--- src/rtl/mult_div_seq_if.sv ---
// mult_div_seq_if: start/operand request and HI/LO result bundle for the mult/div unit
interface mult_div_seq_if #(parameter int WIDTH = 32);
  logic i_start;
  logic i_op;
  logic [WIDTH-1:0] i_src_a;
  logic [WIDTH-1:0] i_src_b;
  logic [WIDTH-1:0] o_hi;
  logic [WIDTH-1:0] o_lo;
  logic o_busy;
  logic o_done;
  logic o_div_zero;
  modport master (output i_start, i_op, i_src_a, i_src_b, input o_hi, o_lo, o_busy, o_done, o_div_zero);
  modport slave (input i_start, i_op, i_src_a, i_src_b, output o_hi, o_lo, o_busy, o_done, o_div_zero);
endinterface

--- src/rtl/mult_div_seq.sv ---
// mult_div_seq: 32-iteration signed Booth multiply / restoring divide producing HI and LO
module mult_div_seq #(
  parameter int WIDTH = 32,
  parameter int CNT_W = 6
) (
  input logic clk,
  input logic rst,
  mult_div_seq_if.slave bus
);
  typedef enum logic [1:0] {S_IDLE, S_RUN, S_FIN} state_t;
  state_t r_state, w_next;
  logic [CNT_W-1:0] r_cnt;
  logic r_op, r_dz, r_sa, r_sb, r_q1;
  logic [WIDTH:0] r_acc, w_bsum, w_sh, w_tr, w_acc;
  logic [WIDTH-1:0] r_x, r_m, r_hi, r_lo, w_x, w_q, w_r, w_ma, w_mb;
  logic w_ok, w_dz, w_last;
  assign w_dz = bus.i_op && bus.i_src_b == '0;
  assign w_ma = bus.i_src_a[WIDTH-1] ? -bus.i_src_a : bus.i_src_a;
  assign w_mb = bus.i_src_b[WIDTH-1] ? -bus.i_src_b : bus.i_src_b;
  assign w_last = r_cnt == CNT_W'(1);
  always_comb begin
    w_next = r_state == S_IDLE ? (bus.i_start ? (w_dz ? S_FIN : S_RUN) : S_IDLE) :
             r_state == S_RUN ? (w_last ? S_FIN : S_RUN) : S_IDLE;
  end
  // The accumulator carries one guard bit so Booth stays exact for the most negative multiplicand
  always_comb begin
    w_bsum = r_acc + ({r_x[0], r_q1} == 2'b01 ? {r_m[WIDTH-1], r_m} :
                      {r_x[0], r_q1} == 2'b10 ? -{r_m[WIDTH-1], r_m} : '0);
    w_sh = {r_acc[WIDTH-1:0], r_x[WIDTH-1]};
    w_tr = w_sh - {1'b0, r_m};
    w_ok = !w_tr[WIDTH];
    w_acc = r_op ? (w_ok ? w_tr : w_sh) : {w_bsum[WIDTH], w_bsum[WIDTH:1]};
    w_x = r_op ? {r_x[WIDTH-2:0], w_ok} : {w_bsum[0], r_x[WIDTH-1:1]};
    w_q = (r_sa ^ r_sb) ? -w_x : w_x;
    w_r = r_sa ? -w_acc[WIDTH-1:0] : w_acc[WIDTH-1:0];
  end
  always_ff @(posedge clk) r_state <= rst ? S_IDLE : w_next;
  always_ff @(posedge clk) begin
    if (rst) begin
      {r_hi, r_lo, r_acc, r_x, r_m} <= '0;
      {r_cnt, r_op, r_dz, r_sa, r_sb, r_q1} <= '0;
    end else if (r_state == S_IDLE && bus.i_start) begin
      r_op <= bus.i_op;
      r_dz <= w_dz;
      r_sa <= bus.i_src_a[WIDTH-1];
      r_sb <= bus.i_src_b[WIDTH-1];
      r_m <= bus.i_op ? w_mb : bus.i_src_a;
      r_x <= bus.i_op ? w_ma : bus.i_src_b;
      r_acc <= '0;
      r_q1 <= 1'b0;
      r_cnt <= CNT_W'(WIDTH);
    end else if (r_state == S_RUN) begin
      r_acc <= w_acc;
      r_x <= w_x;
      r_q1 <= r_x[0];
      r_cnt <= r_cnt - CNT_W'(1);
      if (w_last) begin
        r_hi <= r_op ? w_r : w_acc[WIDTH-1:0];
        r_lo <= r_op ? w_q : w_x;
      end
    end
  end
  assign bus.o_hi = r_hi;
  assign bus.o_lo = r_lo;
  assign bus.o_busy = r_state == S_RUN;
  assign bus.o_done = r_state == S_FIN;
  assign bus.o_div_zero = r_state == S_FIN && r_dz;
endmodule
--- src/flat_wrapper.sv ---
// flat-port wrapper written by rule: the top's interface ports become plain ports
module mult_div_seq_flat 
#(
  parameter int WIDTH = 32,
  parameter int CNT_W = 6
)
  (clk, rst, bus_i_start, bus_i_op, bus_i_src_a, bus_i_src_b, bus_o_hi, bus_o_lo, bus_o_busy, bus_o_done, bus_o_div_zero);
  mult_div_seq_if #(.WIDTH(WIDTH)) bus_i ();
  input logic clk;
  input logic rst;
  input wire logic [$bits(bus_i.i_start)-1:0] bus_i_start;
  input wire logic [$bits(bus_i.i_op)-1:0] bus_i_op;
  input wire logic [$bits(bus_i.i_src_a)-1:0] bus_i_src_a;
  input wire logic [$bits(bus_i.i_src_b)-1:0] bus_i_src_b;
  output wire logic [$bits(bus_i.o_hi)-1:0] bus_o_hi;
  output wire logic [$bits(bus_i.o_lo)-1:0] bus_o_lo;
  output wire logic [$bits(bus_i.o_busy)-1:0] bus_o_busy;
  output wire logic [$bits(bus_i.o_done)-1:0] bus_o_done;
  output wire logic [$bits(bus_i.o_div_zero)-1:0] bus_o_div_zero;
  assign bus_i.i_start = bus_i_start;
  assign bus_i.i_op = bus_i_op;
  assign bus_i.i_src_a = bus_i_src_a;
  assign bus_i.i_src_b = bus_i_src_b;
  assign bus_o_hi = bus_i.o_hi;
  assign bus_o_lo = bus_i.o_lo;
  assign bus_o_busy = bus_i.o_busy;
  assign bus_o_done = bus_i.o_done;
  assign bus_o_div_zero = bus_i.o_div_zero;
  mult_div_seq #(.WIDTH(WIDTH), .CNT_W(CNT_W)) u_core (.clk(clk), .rst(rst), .bus(bus_i));
endmodule
--- config.mk ---
export PLATFORM = asap7
export DESIGN_NAME = mult_div_seq_flat
export DESIGN_NICKNAME = d
export VERILOG_FILES = /design/src/rtl/mult_div_seq_if.sv /design/src/rtl/mult_div_seq.sv /design/src/flat_wrapper.sv
export SDC_FILE = /design/constraint.sdc
export NUM_CORES = 1
export LEC_CHECK = 0
export ABC_AREA = 1
export BUFFER_PORTS_ARGS = -buffer_cell BUFx2_ASAP7_75t_R
export CELL_PAD_IN_SITES_DETAIL_PLACEMENT = 1
export CELL_PAD_IN_SITES_GLOBAL_PLACEMENT = 1
export CORE_ASPECT_RATIO = 0.7
export CORE_MARGIN = 1
export CORE_UTILIZATION = 30
export CORNER = TC
export DETAILED_ROUTE_END_ITERATION = 12
export PLACE_DENSITY_LB_ADDON = 0.1
export SYNTH_ARGS = -nofsm -noshare
export SYNTH_HDL_FRONTEND = slang
export SYNTH_SLANG_ARGS = --single-unit
--- constraint.sdc ---
# times in ps, capacitances in fF
create_clock -name clk -period 1950 [get_ports clk]
set_clock_uncertainty 5 [all_clocks]
set_input_delay 292.5 -clock clk [delete_from_list [all_inputs] [get_ports clk]]
set_output_delay 292.5 -clock clk [all_outputs]
set_load 0.5 [all_outputs]
=== Word-level counts from Yosys, hierarchy flattened ===
Cells that the tools add are included.

* Add/subtract/negate cells: 8
* Equality and inequality tests: 5
* Muxes and demuxes: 22
* Bitwise logic cells: 2
* Reductions and logical operators: 9

{| class="wikitable"
|+ Operators with widths
! kind !! count
|-
| 32-bit 2-to-1 mux || 11
|-
| 33-bit 2-to-1 mux || 4
|-
| 32-bit negation || 4
|-
| 33-bit adder || 1
|-
| 33-bit negation || 1
|-
| 33-bit by 32-bit subtractor with 33-bit output || 1
|-
| 32-bit logical NOT || 1
|-
| 6-bit 2-to-1 mux || 2
|-
| 2-bit 2-to-1 mux || 5
|-
| 6-bit by 1-bit == test with 1-bit output (second input constant) || 1
|-
| 6-bit by 1-bit subtractor with 6-bit output (second input constant) || 1
|-
| 2-bit by 1-bit == test with 1-bit output (second input constant) || 2
|-
| 2-bit == test (second input constant) || 2
|-
| 1-bit logical AND || 3
|-
| 3-bit AND reduction || 1
|-
| 2-bit logical NOT || 1
|-
| 2-bit nonzero test || 1
|-
| 2-bit OR reduction || 1
|-
| 1-bit logical NOT || 1
|-
| 1-bit inverter || 1
|-
| 1-bit bitwise XOR || 1
|}

* Register bits: 174
* Input bits: 68
* Output and inout port bits: 67
* Logic and storage cells: 59

=== Depth between registers and ports, before layout ===
Gate-level depths: netlist of the first run.

* Word-level depth: 8
* Mapped depth: 33
* Depth with buffers taken out: 29

=== Worst setup path before layout of the first run ===
No wires, ideal clock.

* Path kind: in2reg
* Start point: in bus_i_src_a[0]
* End point: reg u_core.r_x[28]
* Setup time: 20.6 ps
* Arrival: 725.8 ps
* Data required time: 1924.4 ps
* Slack: 1198.6 ps
* Stages on the path: 18
* Path buffers: 0
* Path through: OR4x1 NOR2x1 INVx1 OR4x1 NOR2x1 NAND2x1 OR4x1 NOR2x1 INVx1 OR4x1 NOR2x1 AND3x1 NAND2x1 NAND2x1 NAND2x1 XOR2x2 OAI21x1 AOI21x1

* Cells in the longest elaborated chain, start to end: 4

{| class="wikitable"
|+ RTL lines
! what !! line !! text
|-
| start: declaration || flat_wrapper.sv:13 || <nowiki>input wire logic [$bits(bus_i.i_src_a)-1:0] bus_i_src_a;</nowiki>
|-
| 32-bit negation || mult_div_seq.sv:18 || <nowiki>assign w_ma = bus.i_src_a[WIDTH-1] ? -bus.i_src_a : bus.i_src_a;</nowiki>
|-
| 32-bit 2-to-1 mux || mult_div_seq.sv:18 ||
|-
| 32-bit 2-to-1 mux || mult_div_seq.sv:48 || <nowiki>r_x <= bus.i_op ? w_ma : bus.i_src_b;</nowiki>
|-
| 32-bit 2-to-1 mux || mult_div_seq.sv:42 || <nowiki>end else if (r_state == S_IDLE && bus.i_start) begin</nowiki>
|-
| end signal: assignment || mult_div_seq.sv:48 ||
|-
| end signal: assignment || mult_div_seq.sv:54 || <nowiki>r_x <= w_x;</nowiki>
|-
| end: declaration || mult_div_seq.sv:15 || <nowiki>logic [WIDTH-1:0] r_x, r_m, r_hi, r_lo, w_x, w_q, w_r, w_ma, w_mb;</nowiki>
|}

No other way between the ends.
A chain may end at the register's enable or synchronous reset.

=== Final worst setup path of the first run ===
* Start point: reg u_core.r_q1
* End point: reg u_core.r_hi[19], in the netlist u_core.bus.o_hi[19]

* Cells in the longest elaborated chain, start to end: 8
* Elaborated cells on any way between the ends: 9
* Those cells by class: add/sub: 2; eq/ne: 2; mux: 5

{| class="wikitable"
|+ RTL lines
! what !! line !! text
|-
| start: declaration || mult_div_seq.sv:13 || <nowiki>logic r_op, r_dz, r_sa, r_sb, r_q1;</nowiki>
|-
| start signal: assignment || mult_div_seq.sv:55 || <nowiki>r_q1 <= r_x[0];</nowiki>
|-
| 2-bit == test || mult_div_seq.sv:28 || <nowiki>{r_x[0], r_q1} == 2'b10 ? -{r_m[WIDTH-1], r_m} : '0);</nowiki>
|-
| 33-bit 2-to-1 mux || mult_div_seq.sv:28 ||
|-
| 33-bit 2-to-1 mux * || mult_div_seq.sv:27 || <nowiki>w_bsum = r_acc + ({r_x[0], r_q1} == 2'b01 ? {r_m[WIDTH-1], r_m} :</nowiki>
|-
| 33-bit adder * || mult_div_seq.sv:27 ||
|-
| 33-bit 2-to-1 mux * || mult_div_seq.sv:32 || <nowiki>w_acc = r_op ? (w_ok ? w_tr : w_sh) : {w_bsum[WIDTH], w_bsum[WIDTH:1]};</nowiki>
|-
| 32-bit negation || mult_div_seq.sv:35 || <nowiki>w_r = r_sa ? -w_acc[WIDTH-1:0] : w_acc[WIDTH-1:0];</nowiki>
|-
| 32-bit 2-to-1 mux || mult_div_seq.sv:35 ||
|-
| 32-bit 2-to-1 mux * || mult_div_seq.sv:58 || <nowiki>r_hi <= r_op ? w_r : w_acc[WIDTH-1:0];</nowiki>
|-
| end signal: assignment || mult_div_seq.sv:58 ||
|-
| end: declaration || mult_div_seq.sv:15 ||
|}

Mark *: on every way between the ends. The rest lies on a longest branch, timed or not.

==> results_dict.tcl, run 1 <==
set metrics [dict create \
    status "finished clean" \
    dp_worst_setup_slack_ps 1019 \
    min_period_over_period_pct 48.22 \
    grt_max_degree 78 \
    timing.hold.ws_ps 56.50 \
    tightest_slew_ps 289.9 \
    setup_viol 0 \
    wl_um 10680 \
    rows 97 \
    leakage_nw 268.7 \
    die_area_mm2 0.001133 \
    cp-end-kind "flip-flop" \
    cp_max_fo 21 \
    reg2reg_slack_ps 1010 \
    clock_path_buffers 2 \
    final_common_cell "INVx1" \
    finalWorstSetupSlack_ps 1010 \
    cts_made_buffers 17 \
    cts_setup_buffers 0 \
    ctsHoldBuffers 0 \
    avgSynthCellArea_um2 0.1084 \
    drtIter0Drc 375 \
    core_area_um2 988.6 \
    synth-seq-area-share_pct 16.90 \
    hp-class "flip-flop to flip-flop" \
    synth_cells 2768 \
    num-nets-final 2862 \
    drive_gt1_share_pct 24.00 \
    period_needed_ps 940.3 \
    placed_cell_area_um2 306.5 \
    fill_cells 5899 \
    fin_area_um2 314.4 \
    critPathRequiredTime_ps 2018 \
    antenna_cells 0 \
    dp_hpwl_um 8726 \
    critPathLaunchType "flip-flop" \
    multi_input_area_um2 219.4 \
    numPlacedInstances 3015 \
    initial_core_util_pct 30.37 \
    die_w_um 39.81 \
    seq_area_um2 50.77 \
    synth.largest_area_cell "DFFHQNx1" \
    grt_pass1_wl_um 14870 \
    area_growth_pct 4.745 \
    synth_cell_type_count 44 \
    ys_ff_latch 174 \
    syn_area_um2 300.2 \
    gp_congestion 0.6189 \
    grt_usage_pct 11.24 \
    tns_ps 0 \
    async_flop_share_pct 0 \
    yosys.area.top_type_share_pct 16.90 \
    instances_no_fill 3047 \
    cap_violations 0 \
    vdd_drop_max_mv 1.091 \
    grt_remaining_overflow 0 \
    vias_per_cell 8.138 \
    route.detailed.drc 0 \
    grt_pass1_vias 21720 \
    synth_nets 2839 \
    ios 135 \
    rsz0062_at_grt "false" \
    synthTopCellsByArea "DFFHQNx1 (17%), AOI21x1 (9.9%), NAND2x1 (8.7%)" \
    ant_nets 0 \
    wl_per_cell_um 3.504 \
    yosys_most_used_dff "DFFHQNx1" \
    hold_viol 0 \
    cp.arrival_ps 1008 \
    ys.warnings.count 1 \
    root_buffer "BUFx8" \
    clkTransAtPathRegs_ps 15 \
    powerDensity_mw_per_mm2 1649 \
    io_buffers 134 \
    drv_slew 0 \
    h-tree-depth 4 \
    vias 24800 \
    cts_tree "done" \
    slew_headroom_pct 9.415 \
    clock-sinks 174 \
    clk_latency_ps 92 \
    layout_common_cells "INVx1 (387), NOR2x1 (300), NAND2x1 (300)" \
    post_cts_resized 0 \
    path_class "flip-flop to flip-flop" \
    drt_pass1_iterations 5 \
    die_y_um 28.47 \
    timing.fmax_mhz 1063 \
]
[report_power, final]
| group | internal [W] | total, W | switching (W) |
|---|---|---|---|
| logic | 0.000100 | 0.000268 | 0.000167 |
| registers | 0.000116 | 0.000128 | 0.0000124 |
| clock network | 0.0000680 | 0.000123 | 0.0000545 |
[state kept, by name, indices dropped and copies added (netlist names)]
| register | flops |
|---|---|
| u_core.r_sa | 1 |
| u_core.r_sb | 1 |
| u_core.r_m | 32 |
| u_core.r_dz | 1 |
| u_core.r_x | 32 |
| u_core.r_cnt | 6 |
| u_core.bus.o_hi | 32 |
| u_core.r_q1 | 1 |
| u_core.r_acc | 33 |
| u_core.r_state | 2 |
| u_core.bus.o_lo | 32 |
| u_core.r_op | 1 |
[cells in the mapped netlist, types with 9 or more instances]
| cell type | instances |
|---|---|
| INVx1 | 390 |
| OR4x1 | 9 |
| BUFx2 | 115 |
| NAND3x1 | 39 |
| AO32x1 | 23 |
| OA211x2 | 23 |
| DFFHQNx1 | 174 |
| OR2x2 | 25 |
| AO21x1 | 261 |
| OA21x2 | 165 |
| NAND2x2 | 9 |
| XOR2x2 | 118 |
| NAND2x1 | 300 |
| OR3x1 | 37 |
| NOR2x1 | 300 |
| AOI21x1 | 255 |
| AOI221x1 | 44 |
| AND2x2 | 88 |
| AND3x1 | 49 |
| BUFx3 | 20 |
| OAI21x1 | 202 |
| NOR3x1 | 14 |
| XNOR2x2 | 30 |
| AND4x1 | 9 |
[cells by family after synthesis]
logic type      count (synthesis)  synth area share, %
simple gates                  897                27.99
buf+inv                       548                10.02
compound gates                991                36.64
fa+ha+maj                       8               0.4226
flops                         174                16.90
xor+xnor                      150                8.024
[metal layers]
layer | vias to the layer above | GRT usage (%) | part of all wire, % | wire (um)
M1 | 9175 | - | - | -
M5 | 0 | 1.370 | 1.1 | 120
M6 | 0 | 0 | 0 | 0
M4 | 105 | 3.950 | 9.2 | 987
M3 | 1250 | 17.18 | 37 | 3991
M2 | 14270 | 33.00 | 52 | 5578
M7 | - | 0 | 0 | 0
[path summary, 6_finish.rpt]
check / startpoint / end / cells past startpoint
setup / recovery: u_core.r_q1$_SDFFE_PP0P_ / u_core.bus.o_hi[19]$_SDFFE_PP0P_ / 26
hold / removal: u_core.bus.o_lo[7]$_SDFFE_PP0P_ / u_core.bus.o_lo[7]$_SDFFE_PP0P_ / 1
setup reg to reg: u_core.r_q1$_SDFFE_PP0P_ / u_core.bus.o_hi[19]$_SDFFE_PP0P_ / 26
hold reg to reg: u_core.bus.o_lo[7]$_SDFFE_PP0P_ / u_core.bus.o_lo[7]$_SDFFE_PP0P_ / 1
[through the flow]
stage | utilization (%) | total power (W)
global route | 31.81 | 0.0005369
finish | 31.81 | 0.0005185
floorplan | - | 0.0003579
global placement | 31.00 | 0.0003970
CTS | 31.81 | 0.0005195
detailed placement | 31.00 | 0.0003982
[critical path, cell delays in order, from the launching register on]
cell	delay (ps)
DFFHQNx1	123
INVx3	87
NOR2x2	41
INVx3	22
AND2x4	44
INVx4	44
AND3x1	32
FAx1	39
INVx1	28
NAND2x1	20
AOI21x1	14
AOI21x1	22
INVx1	24
AOI21x1	25
XOR2x2	33
NOR2x1	17
AOI21x1	28
NAND2x1	31
NOR2x1	19
NAND2x1	32
NOR2x2	25
NAND3x1	28
OAI21x1	29
AND2x2	39
AOI21x1	15
OAI21x1	20
AOI21x1	14
[layout make-up]
type	count	area share [%]
Clock buffer	23	1.924
Tap cell	243	2.254
Multi-Input combinational cell	2046	69.76
Timing Repair Buffer	150	3.617
Inverter	402	5.694
Clock inverter	9	0.6028
Sequential cell	174	16.15
(Power assumes the default switching activity.)
==> run 2, diff against run 1 <==
Clock period 1950 ps to 889 ps, I/O delays scaled along.
==> run 2 against run 1 <==
Effect of this change:
- via count fell by 0.58%
- combinational power up 120%
- final area is 0.39% higher
- wire length up 0.81%
- global-route usage grew 0.058 points
- largest power group unchanged
- die area unchanged
==> results_dict.tcl, run 2 (same netlist as run 1, synthesis figures left out) <==
set metrics [dict create \
    status "finished clean" \
    wl_per_cell_um 3.524 \
    vdd_drop_max_mv 2.241 \
    hp-class "flip-flop to flip-flop" \
    min_period_over_period_pct 91.11 \
    max_stage_delay_ps 88 \
    clock-sinks 174 \
    grt_max_degree 78 \
    drtIter0Drc 331 \
    seq_power_share_pct 24.7 \
    swShare_pct 45.86 \
    die_w_um 39.81 \
    io_buffers 134 \
    slew_headroom_pct 21.95 \
    hold_viol 0 \
    cts_made_buffers 17 \
    numPlacedInstances 3022 \
    antenna_cells 0 \
    initial_core_util_pct 30.37 \
    critPathTopFamily "simple AND/OR/NAND/NOR gates" \
    vias 24650 \
    critPathLaunchType "flip-flop" \
    largest_reg_flops 33 \
    cp-end-kind "flip-flop" \
    tns_ps 0 \
    rsz0062_at_grt "false" \
    period_needed_ps 810.0 \
    grt_usage_pct 11.30 \
    cts_setup_buffers 0 \
    rows 97 \
    powerDensity_mw_per_mm2 3593 \
    cap_violations 0 \
    clockPowerShare_pct 23.3 \
    post_cts_resized 0 \
    h-tree-depth 4 \
    die_area_mm2 0.001133 \
    root_buffer "BUFx8" \
    critPathRequiredTime_ps 959 \
    cp.arrival_ps 880 \
    ctsHoldBuffers 0 \
    clock_path_buffers 2 \
    switchingPower_w 0.0005201 \
    cts_tree "done" \
    setup_viol 0 \
    ant_nets 0 \
    wl_um 10760 \
    core_area_um2 988.6 \
    drv_slew 0 \
    num-nets-final 2869 \
    critPathBufInv 5 \
    cp_max_fo 21 \
    drive_gt1_share_pct 24.19 \
    internal_power_w 0.0006137 \
    layout_common_cells "INVx1 (387), NOR2x1 (300), NAND2x1 (300)" \
    reg2reg_slack_ps 79 \
    grt_remaining_overflow 0 \
    instances_no_fill 3054 \
    clk_latency_ps 94 \
    grt_pass1_vias 21650 \
    ios 135 \
    combPwrFrac_pct 52.0 \
    final_common_cell "INVx1" \
    gp_congestion 0.6127 \
    area_growth_pct 5.158 \
    timing.fmax_mhz 1235 \
    vias_per_cell 8.071 \
    clkTransAtPathRegs_ps 16 \
    largest_register "u_core.r_acc" \
    cpMostUsedCell "NAND2x1" \
    drt_pass1_iterations 4 \
    die_y_um 28.47 \
    grt_pass1_wl_um 14930 \
    dp_hpwl_um 8842 \
    path_class "flip-flop to flip-flop" \
    leakage_nw 270.0 \
    tightest_slew_ps 249.8 \
    critPathSlowestCell "DFFHQNx1" \
    route.detailed.drc 0 \
]
-- run 2: cell count changes in the layout (fill, tap and decap cells not counted), moves of 2 or more --
cell       before  now
BUFx3          15   20
INVx6           3    1
BUFx4f          4    0
INVx3           5   10
CKINVDCx8       1    3
-- run 2: per-layer routing --
metal	part of all wire, %	GRT usage (%)	vias up	wire length, um
M6	0	0	0	0
M4	9.0	4.072	105	971
M3	37	17.17	1201	3992
M7	0	0	-	0
M5	1.2	1.296	0	125
M1	-	-	9189	-
M2	53	33.28	14160	5674
-- run 2: worst paths after layout --
path	cells after the start	endpoint	startpoint
max	27	u_core.bus.o_hi[23]$_SDFFE_PP0P_	u_core.r_x[0]$_SDFFE_PP0P_
min	1	u_core.bus.o_lo[5]$_SDFFE_PP0P_	u_core.bus.o_lo[5]$_SDFFE_PP0P_
max reg2reg	27	u_core.bus.o_hi[23]$_SDFFE_PP0P_	u_core.r_x[0]$_SDFFE_PP0P_
min reg2reg	1	u_core.bus.o_lo[5]$_SDFFE_PP0P_	u_core.bus.o_lo[5]$_SDFFE_PP0P_
-- run 2: cell type report --
| class | count | area (um2) |
|---|---|---|
| Clock buffer | 17 | 5.307 |
| Clock inverter | 15 | 3.091 |
| Tap cell | 243 | 7.086 |
| Timing Repair Buffer | 157 | 12.16 |
| Sequential cell | 174 | 50.77 |
| Fill cell | 5841 | 672.9 |
| Inverter | 402 | 17.90 |
| Multi-Input combinational cell | 2046 | 219.4 |
-- run 2: power by group through the flow --
stage,combinational [W],clock (W),sequential [W]
6_report,0.000589,0.000265,0.000280
2_1_floorplan,0.000511,0,0.000274
5_1_grt,0.000616,0.000278,0.000281
3_5_place_dp,0.000587,0,0.000287
4_1_cts,0.000588,0.000269,0.000280
3_3_place_gp,0.000584,0,0.000287
-- run 2: worst reg2reg max path: stages, from the launching register on --
cell and delay (ps):
DFFHQNx1 88, NOR2x2 45, INVx3 23, AND2x4 46
INVx4 46, AND3x1 52, FAx1 31, INVx1 25
FAx1 27, INVx1 20, NAND3x1 26, AOI21x1 22
AOI21x1 21, INVx1 18, NAND2x1 16, NAND2x1 19
AOI21x1 28, OAI21x1 24, AND2x2 28, OAI21x1 29
NOR2x1 34, NAND2x1 20, NOR2x1 15, NAND2x1 19
NAND2x1 23, NAND2x1 22, NAND3x1 14, AOI21x1 14
-- run 2: through the flow --
| stage | power [W] | worst slack (ps) | utilization (%) | instance area (um2) | hold WS, ps |
|---|---|---|---|---|---|
| 2_1_floorplan | 0.0007848 | 196.2 | - | 300.2 | 51.50 |
| 3_3_place_gp | 0.0008717 | 97.51 | 31.08 | 307.3 | 56.46 |
| 3_5_place_dp | 0.0008740 | 87.05 | 31.08 | 307.3 | 55.89 |
| 4_1_cts | 0.001137 | 99.03 | 31.93 | 315.7 | 56.93 |
| 5_1_grt | 0.001175 | 43.49 | 31.93 | 315.7 | 57.93 |
| 6_report | 0.001134 | 78.99 | 31.93 | 315.7 | 56.37 |
==> run 3, diff against run 2 <==
Settings changed: ABC_AREA 1 to not set, PLACE_DENSITY set to 0.53, PLACE_DENSITY_LB_ADDON 0.1 to not set.
==> run 3 against run 2 <==
Effect of this change:
- setup slack worse by 50 ps
- combinational power up 3%
- worst hold slack worse by 3.5 ps
- cell count down 10%
- global-route usage about the same
- first-iteration DRC count up 73%
- largest cell class unchanged
- final area down 3.8%
- maximum frequency down 5.9%
==> results_dict.tcl, run 3 <==
set metrics [dict create \
    crit_start "u_core.r_m[1]$_SDFFE_PP0P_" \
    route.detailed.drc 0 \
    synthTopCellsByArea "DFFHQNx1 (18%), XNOR2x2 (9.5%), OA211x2 (7.0%)" \
    drive_gt1_share_pct 42.39 \
    largest_register "u_core.r_acc" \
    placed_cell_area_um2 294.3 \
    vias_per_cell 9.170 \
    root_buffer "BUFx8" \
    setup_viol 0 \
    swShare_pct 40.04 \
    r2r_cells 20 \
    finalWorstSetupSlack_ps 28.64 \
    vias 25070 \
    synth_cell_type_count 40 \
    gp_congestion 0.6153 \
    tightest_slew_ps 253.8 \
    cp-end-kind "flip-flop" \
    hold_start "u_core.bus.o_lo[12]$_SDFFE_PP0P_" \
    grtUsagem3_pct 19.29 \
    grt_max_degree 81 \
    vdd_drop_max_mv 1.989 \
    clock_path_buffers 2 \
    ios 135 \
    wl_um 10440 \
    ys.warnings.count 1 \
    io_buffers 134 \
    h-tree-depth 4 \
    cts_setup_buffers 0 \
    crit_end "u_core.bus.o_hi[25]$_SDFFE_PP0P_" \
    core_area_um2 943.3 \
    hold_viol 0 \
    reg2reg_slack_ps 29 \
    syn_area_um2 284.7 \
    status "finished clean" \
    area_growth_pct 6.600 \
    combPwrFrac_pct 51.0 \
    tns_ps 0 \
    synth.largest_area_cell "DFFHQNx1" \
    yosys.area.top_type_share_pct 17.82 \
    powerDensity_mw_per_mm2 3904 \
    grt_pass1_wl_um 14550 \
    grt_use_m2_pct 30.33 \
    rsz0062_at_grt "false" \
    synth_common_cells "AO21x1 (219), INVx1 (208), AND2x2 (188)" \
    grt_remaining_overflow 0 \
    synth-seq-area-share_pct 17.82 \
    final_common_cell "AO21x1" \
    drv_slew 0 \
    timing.fmax_mhz 1162 \
    critPathLaunchType "flip-flop" \
    cp_max_fo 10 \
    die_area_mm2 0.001078 \
    wl_per_cell_um 3.817 \
    ctsHoldBuffers 0 \
    clkTransAtPathRegs_ps 19 \
    yosys_most_used_dff "DFFHQNx1" \
    drtIter0Drc 571 \
    cp_cell_sequence "INVx1 -> FAx1 -> OA211x2 -> OR3x1 -> AO221x1 -> AOI21x1 -> OAI21x1 -> BUFx3 -> AO21x1 -> OA21x2 -> AND4x1 -> AND5x1 -> AND5x1 -> BUFx3 -> AO31x2 -> AND2x2 -> AND2x2 -> XNOR2x2 -> AO21x1 -> OA211x2" \
    synth_most_common_cell "AO21x1" \
    slew_headroom_pct 20.68 \
    num-nets-final 2554 \
    dp_hpwl_um 8094 \
    antenna_cells 0 \
    clock-sinks 174 \
    min_path_cells 1 \
    r2r_end "u_core.bus.o_hi[25]$_SDFFE_PP0P_" \
    async_flop_share_pct 0 \
    critPathRequiredTime_ps 962 \
    post_cts_resized 0 \
    r2r-start "u_core.r_m[1]$_SDFFE_PP0P_" \
    largest_reg_flops 33 \
    leakage_nw 274.4 \
    period_needed_ps 860.4 \
    path_class "flip-flop to flip-flop" \
    internal_power_w 0.0007102 \
    min_period_over_period_pct 96.78 \
    avgSynthCellArea_um2 0.1165 \
    clockPowerShare_pct 25.4 \
    clk_latency_ps 91 \
    grt_usage_pct 11.33 \
    fin_area_um2 303.5 \
    cts_tree "done" \
    synth_cells 2445 \
    switchingPower_w 0.0004745 \
    synth_nets 2516 \
    grt_pass1_vias 21530 \
    ant_nets 0 \
    rows 95 \
    die_y_um 27.78 \
    seq_power_share_pct 23.7 \
    hp-class "flip-flop to flip-flop" \
    initial_core_util_pct 30.19 \
    cap_violations 0 \
    drt_pass1_iterations 4 \
    cts_made_buffers 17 \
    die_w_um 38.82 \
    critPathSlowestCell "DFFHQNx1" \
    grt_busiest_layer "M2" \
    max_stage_delay_ps 81 \
    ys_ff_latch 174 \
    use_m4_pct 4.144 \
    cp.arrival_ps 934 \
    layout_common_cells "AO21x1 (219), INVx1 (204), AND2x2 (188)" \
    dp_worst_setup_slack_ps 41.76 \
]
[run 3: changes by cell type after synthesis, sizes merged, moves of 54 or more]
| cell | delta |
|---|---|
| NOR2 | -259 |
| AOI21 | -204 |
| INV | -194 |
| NAND2 | -152 |
| OAI21 | -152 |
| OA211 | +149 |
| XNOR2 | +139 |
| AND2 | +98 |
| OR3 | +86 |
| XOR2 | -76 |
| OA21 | -69 |
| AND3 | +63 |
| OR2 | +54 |
[run 3: cell families (layout without fill, tap and decap cells)]
| group | count (synthesis) | in the layout | share of synthesized area [%] |
|---|---|---|---|
| AOI/OAI and AO/OA | 792 | 792 | 33.34 |
| buffers and inverters | 381 | 432 | 7.640 |
| DFF | 174 | 174 | 17.82 |
| xor gates and xnor gates | 213 | 213 | 12.00 |
| and+or+nand+nor | 851 | 851 | 27.56 |
| adders and majority gates | 34 | 34 | 1.644 |
[run 3: worst min-delay path by stage]
stage,endpoint
2_1_floorplan,u_core.bus.o_hi[2]$_SDFFE_PP0P_
3_3_place_gp,u_core.bus.o_lo[13]$_SDFFE_PP0P_
3_5_place_dp,u_core.bus.o_lo[14]$_SDFFE_PP0P_
4_1_cts,u_core.bus.o_lo[10]$_SDFFE_PP0P_
5_1_grt,u_core.bus.o_lo[12]$_SDFFE_PP0P_
6_report,u_core.bus.o_lo[12]$_SDFFE_PP0P_
[run 3: area by class of cell]
type | count | area [um2]
Tap cell | 238 | 6.940
Clock inverter | 11 | 2.479
Clock buffer | 21 | 6.736
Fill cell | 5377 | 639.7
Sequential cell | 174 | 50.77
Multi-Input combinational cell | 1890 | 212.2
Timing Repair Buffer | 192 | 15.19
Inverter | 208 | 9.171
[run 3: critical path: cells and delay by family (launching register included)]
kind / cells / cell delay, ps
compound gates: 9 / 314
xor+xnor: 1 / 34
fa+ha+maj: 1 / 51
buf+inv: 3 / 114
flops: 1 / 81
simple gates: 6 / 239
[run 3: power by group through the flow]
stage	Clock, W	Combinational (W)	Sequential (W)
floorplan	0	0.000506	0.000276
global placement	0	0.000596	0.000287
detailed placement	0	0.000598	0.000287
CTS	0.000304	0.000600	0.000280
global route	0.000311	0.000627	0.000281
finish	0.000301	0.000604	0.000280
[run 3: metal layers]
metal | routed length (um) | vias up
M5 | 145 | 8
M6 | 31 | 0
M1 | - | 8831
M4 | 1111 | 169
M3 | 4284 | 1578
M7 | 0 | -
M2 | 4861 | 14490
[run 3: per-stage QoR]
step | utilization (%) | std cells | power (W) | hold WS, ps
4_1_cts | 32.18 | 2734 | 0.001183 | 53.85
3_3_place_gp | 31.20 | 2702 | 0.0008836 | 53.23
5_1_grt | 32.18 | 2734 | 0.001220 | 55.08
3_5_place_dp | 31.20 | 2702 | 0.0008857 | 52.99
6_report | 32.18 | 2734 | 0.001185 | 52.84
2_1_floorplan | - | 2445 | 0.0007820 | 51.38
